File: src/rtl/sub16_serial.sv
// sub16_serial: 16-bit subtractor that works one nibble per clock.
// It computes in1 + ~in2 + 1 over four cycles using a 4-bit carry-lookahead
// slice. diff and the flags are updated together, only when the last nibble
// is done.
module sub16_serial (
    input  logic        clk,
    input  logic        rst,
    input  logic        start,
    input  logic [15:0] in1,
    input  logic [15:0] in2,
    output logic        ready,
    output logic        busy,
    output logic        done,
    output logic [15:0] diff,
    output logic        borrow,
    output logic        sign,
    output logic        zero,
    output logic        parity,
    output logic        overflow
);

    localparam int unsigned W     = 16;
    localparam int unsigned NIB_W = 4;
    localparam int unsigned CNT_W = 2;

    typedef enum logic [1:0] {
        IDLE = 2'd0,
        RUN  = 2'd1,
        DONE = 2'd2
    } state_t;

    // Generate/propagate lookahead over one nibble; returns {carry_out, sum}
    function automatic logic [NIB_W:0] cla4(
        input logic [NIB_W-1:0] a,
        input logic [NIB_W-1:0] b,
        input logic             cin
    );
        logic [NIB_W-1:0] g;
        logic [NIB_W-1:0] p;
        logic [NIB_W:0]   c;
        g    = a & b;
        p    = a ^ b;
        c[0] = cin;
        c[1] = g[0] | (p[0] & c[0]);
        c[2] = g[1] | (p[1] & g[0]) | (p[1] & p[0] & c[0]);
        c[3] = g[2] | (p[2] & g[1]) | (p[2] & p[1] & g[0])
             | (p[2] & p[1] & p[0] & c[0]);
        c[4] = g[3] | (p[3] & g[2]) | (p[3] & p[2] & g[1])
             | (p[3] & p[2] & p[1] & g[0])
             | (p[3] & p[2] & p[1] & p[0] & c[0]);
        return {c[4], p ^ c[NIB_W-1:0]};
    endfunction

    state_t             state_q;
    logic [W-1:0]       a_q;        // minuend, shifted right one nibble per RUN edge
    logic [W-1:0]       b_q;        // subtrahend, shifted the same way
    logic [W-1:0]       shadow_q;   // result nibbles, shifted in from the top
    logic [CNT_W-1:0]   cnt_q;
    logic               carry_q;
    logic               ready_q;
    logic               busy_q;
    logic               done_q;
    logic [W-1:0]       diff_q;
    logic               borrow_q;
    logic               sign_q;
    logic               zero_q;
    logic               parity_q;
    logic               overflow_q;

    logic [NIB_W:0]     slice_d;
    logic [NIB_W-1:0]   sum_d;
    logic               cout_d;
    logic [W-1:0]       diff_d;
    logic               ovf_d;

    // Current nibble of in1 + ~in2 + carry; on the last nibble a_q/b_q[3] hold the operand MSBs
    always_comb begin
        slice_d = cla4(a_q[NIB_W-1:0], ~b_q[NIB_W-1:0], carry_q);
        sum_d   = slice_d[NIB_W-1:0];
        cout_d  = slice_d[NIB_W];
        diff_d  = {sum_d, shadow_q[W-1:NIB_W]};
        ovf_d   = (a_q[NIB_W-1] != b_q[NIB_W-1]) && (diff_d[W-1] != a_q[NIB_W-1]);
    end

    // Control FSM, datapath registers and registered outputs
    always_ff @(posedge clk or posedge rst) begin
        if (rst) begin
            state_q    <= IDLE;
            a_q        <= '0;
            b_q        <= '0;
            shadow_q   <= '0;
            cnt_q      <= '0;
            carry_q    <= 1'b1;
            ready_q    <= 1'b1;
            busy_q     <= 1'b0;
            done_q     <= 1'b0;
            diff_q     <= '0;
            borrow_q   <= 1'b0;
            sign_q     <= 1'b0;
            zero_q     <= 1'b0;
            parity_q   <= 1'b0;
            overflow_q <= 1'b0;
        end else begin
            case (state_q)
                IDLE: begin
                    done_q <= 1'b0;
                    if (start) begin
                        a_q      <= in1;
                        b_q      <= in2;
                        shadow_q <= '0;
                        cnt_q    <= '0;
                        carry_q  <= 1'b1;
                        ready_q  <= 1'b0;
                        busy_q   <= 1'b1;
                        state_q  <= RUN;
                    end
                end
                RUN: begin
                    a_q      <= {{NIB_W{1'b0}}, a_q[W-1:NIB_W]};
                    b_q      <= {{NIB_W{1'b0}}, b_q[W-1:NIB_W]};
                    shadow_q <= diff_d;
                    carry_q  <= cout_d;
                    cnt_q    <= CNT_W'(cnt_q + CNT_W'(1));
                    if (cnt_q == CNT_W'(3)) begin
                        diff_q     <= diff_d;
                        borrow_q   <= ~cout_d;
                        sign_q     <= diff_d[W-1];
                        zero_q     <= (diff_d == '0);
                        parity_q   <= ~(^diff_d);
                        overflow_q <= ovf_d;
                        done_q     <= 1'b1;
                        state_q    <= DONE;
                    end
                end
                DONE: begin
                    done_q  <= 1'b0;
                    busy_q  <= 1'b0;
                    ready_q <= 1'b1;
                    state_q <= IDLE;
                end
                default: begin
                    done_q  <= 1'b0;
                    busy_q  <= 1'b0;
                    ready_q <= 1'b1;
                    state_q <= IDLE;
                end
            endcase
        end
    end

    assign ready    = ready_q;
    assign busy     = busy_q;
    assign done     = done_q;
    assign diff     = diff_q;
    assign borrow   = borrow_q;
    assign sign     = sign_q;
    assign zero     = zero_q;
    assign parity   = parity_q;
    assign overflow = overflow_q;

endmodule

File: config.mk
export PLATFORM = asap7
export DESIGN_NAME = sub16_serial
export DESIGN_NICKNAME = d
export VERILOG_FILES = /design/src/rtl/sub16_serial.sv
export SDC_FILE = /design/constraint.sdc
export NUM_CORES = 1
export LEC_CHECK = 0
export ABC_AREA = 1
export BUFFER_PORTS_ARGS = -buffer_cell BUFx2_ASAP7_75t_R
export CORE_ASPECT_RATIO = 1.25
export CORE_MARGIN = 0.75
export CORE_UTILIZATION = 55
export CORNER = TC
export DETAILED_ROUTE_END_ITERATION = 16
export PLACE_DENSITY = 0.78
export SYNTH_ARGS = -nofsm -noshare
export SYNTH_HDL_FRONTEND = slang
export SYNTH_SLANG_ARGS = --single-unit
File: constraint.sdc
# times in ps, capacitances in fF
create_clock -name clk -period 990 [get_ports clk]
set_clock_uncertainty 15 [all_clocks]
set_input_delay 198 -clock clk [delete_from_list [all_inputs] [get_ports clk]]
set_output_delay 198 -clock clk [all_outputs]
set_load 0.5 [all_outputs]
File: asap7_excerpts/config.mk
# Some lines of asap7/config.mk
# The design's config.mk overrides what is set with ?=.
export DONT_USE_CELLS          = *x1p*_ASAP7* *xp*_ASAP7*
export DONT_USE_CELLS          += SDF* ICG*
export MIN_ROUTING_LAYER       ?= M2
export MIN_CLK_ROUTING_LAYER   ?= M4
export MAX_ROUTING_LAYER       ?= M7
File: asap7_excerpts/tech.lef
# Some lines of asap7/lef/asap7_tech_1x_201209.lef
LAYER M2
  TYPE ROUTING ;
  DIRECTION HORIZONTAL ;
  WIDTH 0.018 ;
  PITCH 0.045 0.036 ;
END M2
LAYER M3
  TYPE ROUTING ;
  DIRECTION VERTICAL ;
  PITCH 0.036 ;
  WIDTH 0.018 ;
END M3
LAYER M4
  TYPE ROUTING ;
  DIRECTION HORIZONTAL ;
  PITCH 0.048 ;
  WIDTH 0.024 ;
END M4
LAYER M5
  TYPE ROUTING ;
  DIRECTION VERTICAL ;
  PITCH 0.048 ;
  WIDTH 0.024 ;
END M5
LAYER M6
  TYPE ROUTING ;
  DIRECTION HORIZONTAL ;
  PITCH 0.064 ;
  WIDTH 0.032 ;
END M6
LAYER M7
  TYPE ROUTING ;
  DIRECTION VERTICAL ;
  PITCH 0.064 ;
  WIDTH 0.032 ;
  TYPE ROUTING ;
  DIRECTION VERTICAL ;
END M7
# Some lines of asap7/lef/asap7sc7p5t_28_R_1x_220121a.lef
SITE asap7sc7p5t
  CLASS CORE ;
  SIZE 0.054 BY 0.270 ;
END asap7sc7p5t
File: asap7_excerpts/setRC.tcl
# Some lines of asap7/setRC.tcl
# kohm/um and fF/um, for estimates until the routed wires are extracted.
set_layer_rc -layer M2 -resistance 4.62311E-02 -capacitance 1.84542E-01
set_layer_rc -layer M3 -resistance 3.63251E-02 -capacitance 1.53955E-01
set_layer_rc -layer M4 -resistance 2.03083E-02 -capacitance 1.89434E-01
set_layer_rc -layer M5 -resistance 1.93005E-02 -capacitance 1.71593E-01
set_layer_rc -layer M6 -resistance 1.18619E-02 -capacitance 1.76146E-01
set_layer_rc -layer M7 -resistance 1.25311E-02 -capacitance 1.47030E-01
set_wire_rc -signal -resistance 3.23151E-02 -capacitance 1.73323E-01
set_wire_rc -clock -resistance 5.13971E-02 -capacitance 1.44549E-01
File: asap7_excerpts/cells.lib
/* Excerpt of the cell library that the flow read, with its values unchanged. Cells: for some kinds
   of gate, the type with the most instances after synthesis of run 1. It also covers part of the
   worst setup path after synthesis of run 1. Some of that path's arcs have their delay table, in
   full. Where several tables fit an arc's edges, the slowest sets its delay; tables that set no
   delay on this path are left out. All files have the units and conditions of the first. Other
   cells, attributes and tables are omitted. */
/* asap7/lib/NLDM/asap7sc7p5t_AO_RVT_TT_nldm_211120.lib.gz */
library (asap7sc7p5t_AO_RVT_TT_nldm_211120) {
  delay_model : table_lookup;
  capacitive_load_unit (1,ff);
  leakage_power_unit : "1pW";
  time_unit : "1ps";
  voltage_unit : "1V";
  nom_temperature : 25;
  nom_voltage : 0.7;
  operating_conditions (PVT_0P7V_25C) {
    process : 1;
    temperature : 25;
    voltage : 0.7;
  }
  cell (AO21x1_ASAP7_75t_R) {
    area : 0.08748;
    leakage_power () {
      value : 121.333;
    }
    pin (Y) {
      direction : output;
      function : "(A1 * A2) + (B)";
    }
    pin (A1) {
      direction : input;
      capacitance : 0.556025;
      rise_capacitance : 0.556025;
      fall_capacitance : 0.547479;
    }
    pin (A2) {
      direction : input;
      capacitance : 0.57002;
      rise_capacitance : 0.57002;
      fall_capacitance : 0.56961;
    }
    pin (B) {
      direction : input;
      capacitance : 0.570737;
      rise_capacitance : 0.56451;
      fall_capacitance : 0.570737;
    }
  }
}
/* asap7/lib/NLDM/asap7sc7p5t_INVBUF_RVT_TT_nldm_220122.lib.gz */
library (asap7sc7p5t_INVBUF_RVT_TT_nldm_211120) {
  cell (INVx1_ASAP7_75t_R) {
    area : 0.04374;
    leakage_power () {
      value : 51.1588;
    }
    pin (Y) {
      direction : output;
      function : "!A";
    }
    pin (A) {
      direction : input;
      capacitance : 0.619928;
      rise_capacitance : 0.619928;
      fall_capacitance : 0.619647;
    }
  }
}
/* asap7/lib/NLDM/asap7sc7p5t_OA_RVT_TT_nldm_211120.lib.gz */
library (asap7sc7p5t_OA_RVT_TT_nldm_211120) {
  cell (OA21x2_ASAP7_75t_R) {
    area : 0.10206;
    leakage_power () {
      value : 177.822;
    }
    pin (Y) {
      direction : output;
      function : "(A1 * B) + (A2 * B)";
    }
    pin (A1) {
      direction : input;
      capacitance : 0.554684;
      rise_capacitance : 0.547145;
      fall_capacitance : 0.554684;
    }
    pin (A2) {
      direction : input;
      capacitance : 0.584891;
      rise_capacitance : 0.583924;
      fall_capacitance : 0.584891;
    }
    pin (B) {
      direction : input;
      capacitance : 0.572654;
      rise_capacitance : 0.572654;
      fall_capacitance : 0.565111;
    }
  }
}
/* asap7/lib/NLDM/asap7sc7p5t_SEQ_RVT_TT_nldm_220123.lib */
library (asap7sc7p5t_SEQ_RVT_TT_nldm_220123) {
  cell (DFFASRHQNx1_ASAP7_75t_R) {
    area : 0.37908;
    leakage_power () {
      value : 288.555;
    }
    pin (QN) {
      direction : output;
      function : "IQN";
    }
    pin (CLK) {
      direction : input;
      capacitance : 0.462899;
      rise_capacitance : 0.462899;
      fall_capacitance : 0.461096;
    }
    pin (D) {
      direction : input;
      capacitance : 0.561679;
      rise_capacitance : 0.561679;
      fall_capacitance : 0.558755;
    }
    pin (RESETN) {
      direction : input;
      capacitance : 0.73979;
      rise_capacitance : 0.73979;
      fall_capacitance : 0.737324;
    }
    pin (SETN) {
      direction : input;
      capacitance : 1.07945;
      rise_capacitance : 1.07724;
      fall_capacitance : 1.07945;
    }
    ff (IQN,IQNN) {
      clear : "!SETN";
      clocked_on : "CLK";
      next_state : "!D";
      preset : "!RESETN";
    }
  }
}
/* asap7/lib/NLDM/asap7sc7p5t_SIMPLE_RVT_TT_nldm_211120.lib.gz */
library (asap7sc7p5t_SIMPLE_RVT_TT_nldm_211120) {
  lu_table_template (delay_template_7x7_x1) {
    variable_1 : input_net_transition;
    variable_2 : total_output_net_capacitance;
  }
  cell (FAx1_ASAP7_75t_R) {
    area : 0.20412;
    pin (CON) {
      direction : output;
      function : "(!A * !B) + (!A * !CI) + (!B * !CI)";
      timing () {
        related_pin : "B";
        timing_sense : negative_unate;
        timing_type : combinational;
        when : "(!A * CI)";
        cell_rise (delay_template_7x7_x1) {
          index_1 ("5, 10, 20, 40, 80, 160, 320");
          index_2 ("0.72, 1.44, 2.88, 5.76, 11.52, 23.04, 46.08");
          values ( \
            "20.7294, 26.5292, 37.8687, 60.2859, 104.902, 193.974, 371.953", \
            "22.0323, 27.8644, 39.2851, 61.7625, 106.419, 195.523, 373.518", \
            "25.1712, 31.0582, 42.4856, 65.0766, 109.92, 198.8, 376.758", \
            "31.3969, 37.3889, 48.8179, 71.462, 115.987, 204.983, 383.017", \
            "40.8673, 48.7859, 62.1696, 84.9943, 129.449, 218.753, 396.811", \
            "53.9354, 64.2032, 82.0379, 110.416, 156.685, 245.6, 424.186", \
            "71.8345, 85.1595, 108.977, 146.849, 206.758, 299.772, 477.498" \
          );
        }
      }
    }
    pin (SN) {
      direction : output;
      function : "(A * B * !CI) + (A * !B * CI) + (!A * B * CI) + (!A * !B * !CI)";
    }
    pin (A) {
      direction : input;
      capacitance : 1.82696;
      rise_capacitance : 1.82329;
      fall_capacitance : 1.82696;
    }
    pin (B) {
      direction : input;
      capacitance : 1.99671;
      rise_capacitance : 1.99586;
      fall_capacitance : 1.99671;
    }
    pin (CI) {
      direction : input;
      capacitance : 1.49446;
      rise_capacitance : 1.4923;
      fall_capacitance : 1.49446;
    }
  }
  cell (NOR2x1_ASAP7_75t_R) {
    area : 0.08748;
    leakage_power () {
      value : 82.0628;
    }
    pin (Y) {
      direction : output;
      function : "(!A * !B)";
    }
    pin (A) {
      direction : input;
      capacitance : 1.00136;
      rise_capacitance : 0.963743;
      fall_capacitance : 1.00136;
    }
    pin (B) {
      direction : input;
      capacitance : 1.01718;
      rise_capacitance : 1.01718;
      fall_capacitance : 1.01471;
    }
  }
  cell (XOR2x1_ASAP7_75t_R) {
    area : 0.17496;
    pin (Y) {
      direction : output;
      function : "(A * !B) + (!A * B)";
      timing () {
        related_pin : "A";
        timing_sense : positive_unate;
        timing_type : combinational;
        when : "!B";
        cell_fall (delay_template_7x7_x1) {
          index_1 ("5, 10, 20, 40, 80, 160, 320");
          index_2 ("0.72, 1.44, 2.88, 5.76, 11.52, 23.04, 46.08");
          values ( \
            "22.7864, 24.7863, 28.1198, 33.7224, 43.6956, 62.6645, 100.07", \
            "24.0572, 26.0569, 29.4054, 35.0159, 44.995, 63.9771, 101.44", \
            "26.6104, 28.6239, 31.9587, 37.5857, 47.5796, 66.5601, 104.014", \
            "31.2756, 33.2903, 36.6917, 42.2852, 52.2467, 71.2231, 108.682", \
            "38.1039, 40.2698, 43.8331, 49.706, 59.9939, 79.1314, 116.459", \
            "48.0274, 50.3862, 54.1987, 60.3702, 70.9122, 90.1642, 127.797", \
            "62.6256, 65.3163, 69.4612, 76.2373, 87.1686, 106.471, 144.08" \
          );
        }
      }
    }
    pin (A) {
      direction : input;
      capacitance : 1.519;
      rise_capacitance : 1.519;
      fall_capacitance : 1.50278;
    }
    pin (B) {
      direction : input;
      capacitance : 1.52258;
      rise_capacitance : 1.52258;
      fall_capacitance : 1.4808;
    }
  }
}
---- After elaboration in Yosys (flattened, before gate mapping) ----
Index checks and enable logic that the tools add are counted.
storage, ports and cells
  register bits ........................... 77
  input bits .............................. 35
cells by class
  add/subtract/negate cells ............... 1
  equal/unequal tests ..................... 6
  multiplexer cells ....................... 18
  bitwise gates (word level) .............. 33
  reductions and logical operators ........ 9
operator list
  kind                                                                    count
  16-bit case mux with 2 select lines                                     3
  16-bit two-way mux                                                      3
  1-bit bitwise AND                                                       16
  16-bit zero test                                                        1
  16-bit XOR reduction                                                    1
  1-bit OR                                                                10
  2-bit case mux with 2 select lines                                      2
  2-bit AND reduction                                                     4
  4-bit bitwise XOR                                                       2
  2-bit two-way mux                                                       3
  1-bit case mux with 2 select lines                                      3
  4-bit bitwise AND                                                       1
  1-bit two-way mux                                                       4
  2-bit inequality test (second input constant)                           2
  4-bit inverter                                                          1
  1-bit inverter                                                          3
  2-bit by 1-bit adder with 2-bit output (second input constant)          1
  2-bit by 1-bit equality test with 1-bit output (second input constant)  1
  2-bit equality test (second input constant)                             1
  2-bit zero test                                                         1
  1-bit inequality test                                                   2
  2-bit nonzero test                                                      1
  1-bit logical AND                                                       1

---- Longest topological paths before layout ----
Gate-level depths: netlist of run 1.
  word-level depth ........................ 9
  depth in mapped cells ................... 10

---- Least setup slack after synthesis of run 1 ----
No wires, ideal clock.
  path type ............................... register -> register
  start point ............................. reg b_q[0]
  end point ............................... reg parity_q, in the netlist parity
  setup time .............................. 23.2 ps
  arrival ................................. 402.2 ps
  required time ........................... 951.8 ps
  setup slack ............................. 549.6 ps
  stages on the path, launching flop included .. 9
  path buffers ............................ 0
  clock period less this slack ............ 440.4 ps
  path through ............................ DFFASRHQNx1 FAx1 FAx1 XOR2x1 XOR2x1 XOR2x2 XOR2x1 XOR2x1 AOI21x1
on the way
  elaborated cells on any way between the ends .. 18
  classes of those cells .................. bitwise (17); reduce/logical (1)
RTL lines
  item                      RTL line  source
  start: declaration        56        logic [W-1:0] b_q;
  start signal: assignment  109       b_q <= in2;
  start signal: assignment  120       b_q <= {{NIB_W{1'b0}}, b_q[W-1:NIB_W]};
  4-bit inverter (*)        78        slice_d = cla4(a_q[NIB_W-1:0], ~b_q[NIB_W-1:0], carry_q);
  4-bit bitwise XOR         42        p = a ^ b;
  1-bit bitwise AND         44        c[1] = g[0] | (p[0] & c[0]);
  1-bit OR (*)              44
  4-bit bitwise XOR (*)     51        return {c[4], p ^ c[NIB_W-1:0]};
  named net sum_d[1]        71        logic [NIB_W-1:0] sum_d;
  16-bit XOR reduction (*)  129       parity_q <= ~(^diff_d);
  1-bit inverter (*)        129
  end signal: assignment    129
  end: declaration          67        logic parity_q;
The timed path passes the listed nets; every way through them passes the cells marked *.
A chain may end at the register's enable or synchronous reset.

---- Worst setup path in the final report of run 1 ----
  start point ............................. reg state_q[1]
  end point ............................... reg zero_q, in the netlist zero
on the way
  word-level cells in the longest chain between the ends .. 2
ends and longest elaborated chain
  item                                            RTL line  source
  start: declaration                              54        state_t state_q;
  start signal: assignment                        88        state_q <= IDLE;
  start signal: assignment                        115       state_q <= RUN;
  start signal: assignment                        132       state_q <= DONE;
  2-bit by 1-bit equality test with 1-bit output  104       case (state_q)
  2-bit AND reduction (no line)                   --
  end signal: assignment                          128       zero_q <= (diff_d == '0);
  end: declaration                                66        logic zero_q;
Every way passes these cells.

---- Use of the excerpt's cells after synthesis of run 1 ----
cells by type
  cell              count  total area (sq um)
  INVx1             74     3.237
  AO21x1            73     6.386
  DFFASRHQNx1       72     27.294
  OA21x2            27     2.756
  NOR2x1            23     2.012
  XOR2x1            10     1.750
  FAx1              2      0.408
  other types (22)  87     9.127
  all cells         368    52.969

---- Slew, load and delay along the worst setup path after synthesis of run 1 ----
No wires, ideal clock.
start of the path
  path type ............................... register -> register
  launch clock arrival .................... 0.0 ps
arc by arc
  cell         timing arc  edge in and out  slew at the input (ps)  output load (fF)  cell delay (ps)
  DFFASRHQNx1  CLK->QN     rise->fall       0.0                     3.00              66.0
  FAx1         B->CON      fall->rise       38.9                    4.54              61.5
  FAx1         CI->SN      rise->fall       97.8                    3.12              110.6
  XOR2x1       A->Y        fall->fall       80.7                    1.50              40.5
  XOR2x1       A->Y        fall->fall       28.3                    0.92              29.1
  XOR2x2       A->Y        fall->fall       15.7                    1.48              29.5
  XOR2x1       B->Y        fall->fall       12.1                    1.50              26.3
  XOR2x1       A->Y        fall->fall       16.7                    0.96              26.5
  AOI21x1      A2->Y       fall->rise       14.8                    0.56              12.1
end of the path
  arrival ................................. 402.2 ps
  required time ........................... 951.8 ps
  setup slack ............................. 549.6 ps

==> results.txt, run 1 <==
Footprint of the multi-input gates: 20.2 um^2
Max Slew Vio Count: 0
Post-synthesis sequential area ratio: 0.515
Clock Pin Slew Worst Setup and Hold Paths: 23 ps
Vias in the first global route: 3,378
M3 wire length: 486 um
Drt via density: 6.06
Worst slew pin tran: 230 ps
Top-level I/O count: 59
Fin nets: 528
First-pass GRT wire length: 1530 um
Row count: 40
Initial core utilization: 0.561
Post-DP HPWL: 648 um
Post-CTS sizing: 0
Worst reg-to-reg path cell count: 7
Hold WS: 44.3 ps
Crit path launch: state_q[1]
Routed Antenna Nets: 0
CTS Buf Count: 9
TNS Setup: 0 ps
P_leak: 37.4 nW
Average cell area after synthesis: 0.144 um^2
CTS Hold Bufs: 0
Share of cells above drive strength 1: 0.244
Placed Area: 61.1 um^2
Critical Path AT: 509 ps
CTS root buf: BUFx4
DP Worst Slack: 520 ps
Worst min path class: reg -> reg
Filler instances: 565
Post-route cell area: 63.1 um^2
Clock Path Buffers: 2
Data required, critical path: 1014 ps
Clock Latency Late Sink: 63 ps
R2R Setup Slk: 505 ps
Gpl congestion: 0.534
Max Cap Viol: 0
PortBufs: 58
Routed WL per cell: 1.55 um
Tmin final: 485 ps
PD cells: 8740 nW/um^2
Drt initial violations: 83
Placed cell count: 560
Synth Register Bits: 72
Synth cell types: 29
Die H: 12.5 um
TritonCTS clock tree: done
DIE AREA: 128 um^2
Most frequent cells in the layout: INVx1, AO21x1, DFFASRHQNx1, TIEHIx1, BUFx2
Status: finished clean
Top layer in use: M5
Area growth from synthesis to layout: 19.0%
CP endpoint kind: flop
First-pass DRT Iterations: 4
Critical path class: reg -> reg
H-Tree Depth: 3
Sink Count: 72
Setup-failing EPs final: 0
Rel. slew slack: 0.282
Crit path max fanout: 39
Worst Setup EP: zero
Worst R2R End: zero
Syn Inst Count: 368
Die width: 10.3 um
Routed wire length: 891 um
Seq. cell area: 27.3 um^2
M4 routed WL: 64 um
Worst R2R Start: state_q[1]
Vias post-DR: 3,488
Largest net degree at the start of global routing: 73
Worst Setup Start Kind: flop
RSZ-0062 raised after global routing: no
Final worst slack: 505 ps
GRT Resource Usage Total: 0.0925
Endpoints failing hold: 0
DRC Markers: 0
Placeable Area: 94.5 um^2
Global route total overflow: 0
Yosys warns: 1
Max Fclk: 2.06 GHz
Highest ir drop seen on vdd: 3.30 mV
Post-CTS Setup Inserts: 0
M2 Wirelength: 306 um
Cell Count, Final, Fillers Out: 576
Syn Std Cell Area: 53.0 um^2
# diodes: 0
Final worst-path cycle share: 0.490
-- metal layers --
metal  vias to the layer above  track usage
M1                        1336            -
M2                        1920        0.192
M3                         192        0.200
M4                          40       0.0213
M5                           0       0.0402
M6                           0            0
M7                           -            0
-- where the power goes --
group          switching [mW]  total (mW)  leakage [nW]  internal [mW]
logic                   0.161       0.324          22.9          0.162
clock network          0.0302      0.0638          2.49         0.0336
registers              0.0259       0.163          12.0          0.137
total                   0.217       0.551          37.4          0.334
-- cell type report --
cell class              count  share of cell area
clock buffers              13              0.0271
flip-flops and latches     72               0.433
inverters                  82              0.0599
tie cells                  72              0.0499
clock inverters             3             0.00370
well taps                  80              0.0370
repair buffers             60              0.0698
multi-input cells         194               0.320
-- Yosys cell counts (all sizes together) --
library cell,n,area share
INV,82,0.071
AO21,73,0.12
DFFASRHQN,72,0.52
OA21,27,0.052
NOR2,25,0.043
BUF,19,0.032
XOR2,16,0.051
AO32,12,0.026
NAND2,11,0.018
AO22,8,0.020
AND3,5,0.0083
OAI21,5,0.011
AOI21,2,0.0044
FA,2,0.0077
OR3,2,0.0033
AND2,1,0.0017
AOI22,1,0.0028
NAND3,1,0.0030
OAI22,1,0.0028
OR4,1,0.0019
OR5,1,0.0022
TIEHI,1,0.00083
-- critical path, stage by stage, from the launching register on --
cell,delay (ps)
DFFASRHQNx1,108
INVx3,23
NOR2x2,50
INVx3,53
NOR2x2,87
INVx1,48
AO21x1,37
OAI22x1,15
-- worst min path at each step --
stage          startpoint   end  slack, ps  cells after the start
2_1_floorplan        zero  zero         41                      1
3_3_place_gp         zero  zero         44                      1
3_5_place_dp         zero  zero         44                      1
4_1_cts              zero  zero         44                      1
5_1_grt              zero  zero         46                      1
6_report             zero  zero         44                      1
-- through the flow --
step | utilization | power (mW)
floorplan | - | 0.459
global route | 0.667 | 0.575
detailed placement | 0.647 | 0.491
CTS | 0.667 | 0.553
finish | 0.667 | 0.551
global placement | 0.647 | 0.486
-- flip-flops by register name, indices dropped and copies added, names as in the netlist --
| signal | flops |
|---|---|
| busy | 1 |
| shadow_q | 12 |
| zero | 1 |
| done | 1 |
| parity | 1 |
| a_q | 16 |
| ready | 1 |
| cnt_q | 2 |
| b_q | 16 |
| state_q | 2 |
| carry_q | 1 |
| overflow | 1 |
| borrow | 1 |
| diff | 16 |
-- kinds of logic (layout without fill, tap and decap cells) --
group	after synthesis	count (layout)	synth area share
AO/OA/AOI/OAI	129	129	0.240
buffers and inverters	101	158	0.103
flip-flops	72	72	0.515
XOR/XNOR	16	16	0.0512
AND/OR/NAND/NOR	47	47	0.0820
other	1	72	0.000826
adder cells (fa/ha/maj)	2	2	0.00771
Power figures use the tool's default switching activity.
==> inputs of run 2 (changes only) <==
--- a/config.mk
+++ b/config.mk
@@ -5,11 +5,11 @@
 export SDC_FILE = /design/constraint.sdc
 export NUM_CORES = 1
 export LEC_CHECK = 0
-export ABC_AREA = 1
+export ABC_AREA = 0
 export BUFFER_PORTS_ARGS = -buffer_cell BUFx2_ASAP7_75t_R
 export CORE_ASPECT_RATIO = 1.25
 export CORE_MARGIN = 0.75
-export CORE_UTILIZATION = 55
+export CORE_UTILIZATION = 52
 export CORNER = TC
 export DETAILED_ROUTE_END_ITERATION = 16
 export PLACE_DENSITY = 0.78
==> constraint.sdc (replaced) <==
# times in ps, capacitances in fF
create_clock -name clk -period 400 [get_ports clk]
set_clock_uncertainty 15 [all_clocks]
set_input_delay 80 -clock clk [delete_from_list [all_inputs] [get_ports clk]]
set_output_delay 80 -clock clk [all_outputs]
set_load 0.5 [all_outputs]
==> run 2 against run 1 <==
  * Flip-flop and latch count unchanged
  * First-iteration DRC count increased by 9.6%
  * Via count decreased by 6.1%
  * Die area increased by 4.0%
  * Design area increased by 0.69%
  * Synthesized area decreased by 1.0%
  * Register-to-register slack got worse by 500 ps
  * Critical path type unchanged
==> results.txt, run 2 <==
Most used cell, CP: XNOR2x2
Row count: 41 (+2.5%)
Worst Setup Start Kind: flop
M2 Wirelength: 287 um (-6.2%)
Routed wire length: 831 um (-6.7%)
Routed WL per cell: 1.54 um (-0.70%)
Global route total overflow: 0 (unchanged)
Endpoints failing hold: 0 (unchanged)
Max Cap Viol: 0 (unchanged)
CTS Buf Count: 9 (unchanged)
Post-DP HPWL: 619 um (-4.4%)
Max Fclk: 2.52 GHz (+22%)
Slowest stage delay, CP: 74 ps (-34 ps)
First-pass DRT Iterations: 4 (unchanged)
Cell taking the most area after synthesis: DFFASRHQNx1
Post-synth top flop: DFFASRHQNx1
Worst slew pin tran: 153 ps (-77.0 ps)
GRT Resource Usage Total: 0.0839 (-0.00863)
Leading cell type by number of instances after synthesis: DFFASRHQNx1
Clock Pin Slew Worst Setup and Hold Paths: 24 ps (about the same)
Clock Latency Late Sink: 63 ps (about the same)
Tmin final: 397 ps (-88.2 ps)
M3 wire length: 449 um (-7.6%)
Rel. slew slack: 0.523 (+0.241)
DP Worst Slack: -6.64 ps (-527 ps)
Most frequent cells in the layout: DFFASRHQNx1, TIEHIx1, BUFx2
Vias in the first global route: 3,235 (-4.2%)
Share of the synthesized area in the top cell type: 0.521 (+0.00545)
Critical path class: reg -> reg
Initial core utilization: 0.528 (-0.0324)
Drt initial violations: 91 (+9.6%)
Synth Register Bits: 72 (unchanged)
Critical Path AT: 429 ps (-80 ps)
Average cell area after synthesis: 0.163 um^2 (+13%)
TritonCTS clock tree: done
Max Slew Vio Count: 0 (unchanged)
Worst min path class: in -> reg
DRC Markers: 0 (unchanged)
Top post-synthesis cells by area: DFFASRHQNx1, NAND2x1, AOI21x1, OA211x2, OA21x2
PortBufs: 58 (unchanged)
Synth cell types: 35 (+21%)
Synth async-reset ratio: 1.00 (unchanged)
First-pass GRT wire length: 1440 um (-5.7%)
Post-synthesis sequential area ratio: 0.521 (+0.00545)
Status: finished clean
Crit path max fanout: 2 (-95%)
H-Tree Depth: 3 (unchanged)
Cell Count, Final, Fillers Out: 541 (-6.1%)
Area growth from synthesis to layout: 21.1%
Final worst slack: 3.22 ps (-502 ps)
Drt via density: 6.05 (about the same)
# diodes: 0 (unchanged)
Syn Inst Count: 322 (-13%)
Most frequent cells after synthesis: DFFASRHQNx1, INVx1, NAND2x1
Top Family by Delay on Critical Path: XOR/XNOR gates
Share of cells above drive strength 1: 0.336 (+0.0916)
M4 routed WL: 70 um (+9.4%)
Largest net degree at the start of global routing: 41 (-44%)
CP Buf/Inv Count: 1 (-2)
Yosys warns: 1 (unchanged)
Filler instances: 559 (-1.1%)
Routed Antenna Nets: 0 (unchanged)
CP endpoint kind: flop
Die H: 12.7 um (+2.0%)
CTS Hold Bufs: 0 (unchanged)
Placeable Area: 99.2 um^2 (+5.0%)
Clock Path Buffers: 2 (unchanged)
Top-level I/O count: 59 (unchanged)
Critical-path cell list: FAx1 > FAx1 > BUFx3 > XNOR2x2 > XNOR2x2 > XNOR2x1 > XNOR2x2 > NOR3x1 > OA31x2
Sink Count: 72 (unchanged)
CTS root buf: BUFx4
Syn Std Cell Area: 52.4 um^2 (-1.0%)
Setup-failing EPs final: 0 (unchanged)
Gpl congestion: 0.580 (+8.7%)
Fin nets: 491 (-7.0%)
Post-CTS sizing: 0 (unchanged)
Vias post-DR: 3,274 (-6.1%)
Die width: 10.5 um (+2.0%)
RSZ-0062 raised after global routing: yes
Final worst-path cycle share: 0.992 (+0.502)
Post-layout util: 0.640 (-0.0276)
Slowest-stage cell, CP: DFFASRHQNx1
DIE AREA: 133 um^2 (+4.0%)
Placed cell count: 522 (-6.8%)
Data required, critical path: 433 ps (-582 ps)
-- run 2: metrics by stage --
step           area, um^2  TNS (ps)  hold slack, ps
6_report             63.5         0            18.8
5_1_grt              63.5     -9.54            14.8
4_1_cts              63.5         0            18.0
3_5_place_dp         61.4     -6.64            42.3
3_3_place_gp         61.4         0            41.9
2_1_floorplan        55.5     -9.39            40.1
-- run 2: area by class of cell --
class                      instances  area, um^2  area share
clock buffer                      13        1.57      0.0248
tie                               72        3.15      0.0496
tap                               82        2.39      0.0377
timing repair buffer              69        5.25      0.0827
sequential                        72        27.3       0.430
clock inverter                     3       0.262     0.00413
multi-input combinational        186        21.6       0.340
inverter                          44        1.98      0.0312
-- run 2: metal layers --
layer | GRT usage | share of wire
M3 | 0.176 | 0.54
M2 | 0.177 | 0.35
M4 | 0.0300 | 0.084
M6 | 0 | 0
M7 | 0 | 0
M5 | 0.0295 | 0.029
-- run 2: worst paths after layout --
path                       cells after the start  slack [ps]           to  startpoint
setup reg to reg                               9           3       parity      b_q[0]
min in group asynchronous                      2          35  shadow_q[4]         rst
hold / removal                                 2          19      b_q[14]     in2[14]
hold reg to reg                                1          41       b_q[8]      b_q[8]
setup / recovery                               9           3       parity      b_q[0]
max in group asynchronous                      3         236       a_q[4]         rst
-- run 2: cells by family after synthesis --
| logic type | after synthesis | share of synthesized area |
|---|---|---|
| AO/OA/AOI/OAI | 103 | 0.235 |
| XOR/XNOR | 16 | 0.0515 |
| adder cells (fa/ha/maj) | 4 | 0.0128 |
| buffers and inverters | 63 | 0.0662 |
| flip-flops | 72 | 0.521 |
| other | 1 | 0.000834 |
| AND/OR/NAND/NOR | 63 | 0.113 |
-- run 2: repair_timing --
action	CTS	global route
endpoints found under the hold margin	0	0
setup buffers	3	0
setup endpoints to repair	1	1
pin swaps	2	0
Power of run 2 is not shown: default switching activity piles up to over one toggle a cycle in this logic, so the estimate is an artifact.
==> inputs of run 3 (changes only) <==
--- a/config.mk
+++ b/config.mk
@@ -11,6 +11,7 @@
 export CORE_MARGIN = 0.75
 export CORE_UTILIZATION = 52
 export CORNER = TC
+export CTS_BUF_LIST = BUFx16f_ASAP7_75t_R
 export DETAILED_ROUTE_END_ITERATION = 16
 export PLACE_DENSITY = 0.78
 export SYNTH_ARGS = -nofsm -noshare
==> run 3 against run 2 <==
  * Worst setup slack improved by 0.14 ps
  * First-iteration DRC count fell by 18%
  * Global-route usage rose by 0.096 points
  * Critical path depth did not move
  * Clock-buffer cell count fell by 4
  * Cell count did not move
  * Sequential share of layout area fell by 1.0 points
  * Register-to-register slack barely moved
  * Via count rose by 0.89%
  * Non-clock buffer count did not move
  * Flip-flop and latch count did not move
  * Critical path type unchanged
==> results.txt, run 3 (synthesized netlist as in run 2, its figures left out) <==
Slowest-stage cell, CP: DFFASRHQNx1
CTS Buf Count: 9 (unchanged)
Worst min path class: in -> reg
Routed Antenna Nets: 0 (unchanged)
Data required, critical path: 414 ps (-18 ps)
Placeable Area: 99.2 um^2 (unchanged)
Global route total overflow: 0 (unchanged)
Post-CTS sizing: 0 (unchanged)
# diodes: 0 (unchanged)
Tmin final: 397 ps (-0.145 ps)
Die H: 12.7 um (unchanged)
Hold path depth: 2 (unchanged)
Drt initial violations: 75 (-18%)
Largest net degree at the start of global routing: 41 (unchanged)
H-Tree Depth: 3 (unchanged)
Most used routing layer: M3
TritonCTS clock tree: done
GR Layer Usage M4: 0.0309 (+0.000909)
Critical path class: reg -> reg
Clock Path Buffers: 2 (unchanged)
Critical Path AT: 411 ps (-18 ps)
R2R Setup Slk: 3 ps (about the same)
First-pass DRT Iterations: 4 (unchanged)
Post-DP HPWL: 619 um (unchanged)
CTS root buf: BUFx16f
Clock Latency Late Sink: 47 ps (-16 ps)
Most frequent cells in the layout: DFFASRHQNx1, TIEHIx1, BUFx2
Worst slew pin tran: 152 ps (-0.647 ps)
Gpl congestion: 0.580 (unchanged)
Crit path max fanout: 2 (unchanged)
Worst Setup Start Kind: flop
Vias post-DR: 3,303 (+0.89%)
First-pass GRT wire length: 1460 um (+0.97%)
Vias in the first global route: 3,251 (+0.49%)
Row count: 41 (unchanged)
DIE AREA: 133 um^2 (unchanged)
Max Slew Vio Count: 0 (unchanged)
Setup-failing EPs final: 0 (unchanged)
Most used cell, CP: XNOR2x2
Routing usage on M2: 0.175 (-0.00202)
Share of cells above drive strength 1: 0.333 (-0.00218)
PortBufs: 58 (unchanged)
Initial core utilization: 0.528 (unchanged)
Die width: 10.5 um (unchanged)
DRC Markers: 0 (unchanged)
Top-level I/O count: 59 (unchanged)
Drt via density: 6.11 (+0.89%)
Max Fclk: 2.52 GHz (about the same)
GRT Resource Usage Total: 0.0849 (+0.000959)
M3 Use GR: 0.180 (+0.00367)
Worst reg-to-reg path cell count: 9 (unchanged)
Hold WS: 38.1 ps (+19.3 ps)
RSZ-0062 raised after global routing: yes
Clock Pin Slew Worst Setup and Hold Paths: 11 ps (-13 ps)
Critical-path cell list: FAx1 > FAx1 > BUFx3 > XNOR2x2 > XNOR2x2 > XNOR2x1 > XNOR2x2 > NOR3x1 > OA31x2
Routed wire length: 846 um (+1.8%)
Final worst-path cycle share: 0.992 (about the same)
Top Family by Delay on Critical Path: XOR/XNOR gates
Filler instances: 553 (-1.1%)
Slowest stage delay, CP: 70 ps (-4 ps)
CP Buf/Inv Count: 1 (unchanged)
Max Cap Viol: 0 (unchanged)
Routed WL per cell: 1.56 um (+1.8%)
Fin nets: 491 (unchanged)
Sink Count: 72 (unchanged)
CP endpoint kind: flop
Rel. slew slack: 0.525 (+0.00202)
Status: finished clean
Area growth from synthesis to layout: 24.1%
Worst path depth: 9 (unchanged)
Endpoints failing hold: 0 (unchanged)
==> run 3: changes by cell type in the layout (fill, tap and decap cells not counted), sizes merged <==
cell / delta
INV: +4
BUF: -4
==> run 3: worst reg2reg max path, stage by stage (launching register included) <==
cell         delay, ps
DFFASRHQNx1         70
FAx1                42
FAx1                59
BUFx3               26
XNOR2x2             35
XNOR2x2             31
XNOR2x1             22
XNOR2x2             39
NOR3x1              14
OA31x2              27
==> run 3: layout make-up <==
type / instances / area, um^2 / area share
clock buffer: 9 / 2.89 / 0.0444
clock inverter: 7 / 0.481 / 0.00740
inverter: 44 / 1.98 / 0.0305
multi-input combinational: 186 / 21.6 / 0.332
sequential: 72 / 27.3 / 0.420
tap: 82 / 2.39 / 0.0368
tie: 72 / 3.15 / 0.0484
timing repair buffer: 69 / 5.25 / 0.0807
==> run 3: worst paths after layout <==
kind,end,startpoint
max,parity,b_q[0]
min,a_q[15],in1[15]
max reg2reg,parity,b_q[0]
min reg2reg,b_q[10],b_q[10]
max in group asynchronous,b_q[10],rst
min in group asynchronous,state_q[1],rst
==> run 3: through the flow <==
stage          cell area, um^2  cells  setup TNS, ps  setup WS [ps]  utilization
3_3_place_gp              61.4    522              0         0.0298        0.619
2_1_floorplan             55.5    393          -9.39          -9.39            -
3_5_place_dp              61.4    522          -6.64          -6.64        0.619
5_1_grt                   65.0    541          -9.14          -9.14        0.655
6_report                  65.0    541              0           3.36        0.655
4_1_cts                   65.0    541              0           2.86        0.655
==> run 3: repair_timing <==
item / 4_1_cts / 5_1_grt
setup buffers: 3 / 0
endpoints found under the setup margin: 1 / 1
pin swaps: 2 / 0
gates cloned: 0 / 0
hold buffers: 0 / 0
==> run 3: layer usage <==
layer | share of wire | wire length, um | up-vias
M7 | 0 | 0 | -
M6 | 0 | 0 | 0
M5 | 0.031 | 26 | 0
M4 | 0.084 | 71 | 33
M3 | 0.54 | 454 | 165
M2 | 0.35 | 294 | 1852
M1 | - | - | 1253
Power of run 3 is left out for the same reason.
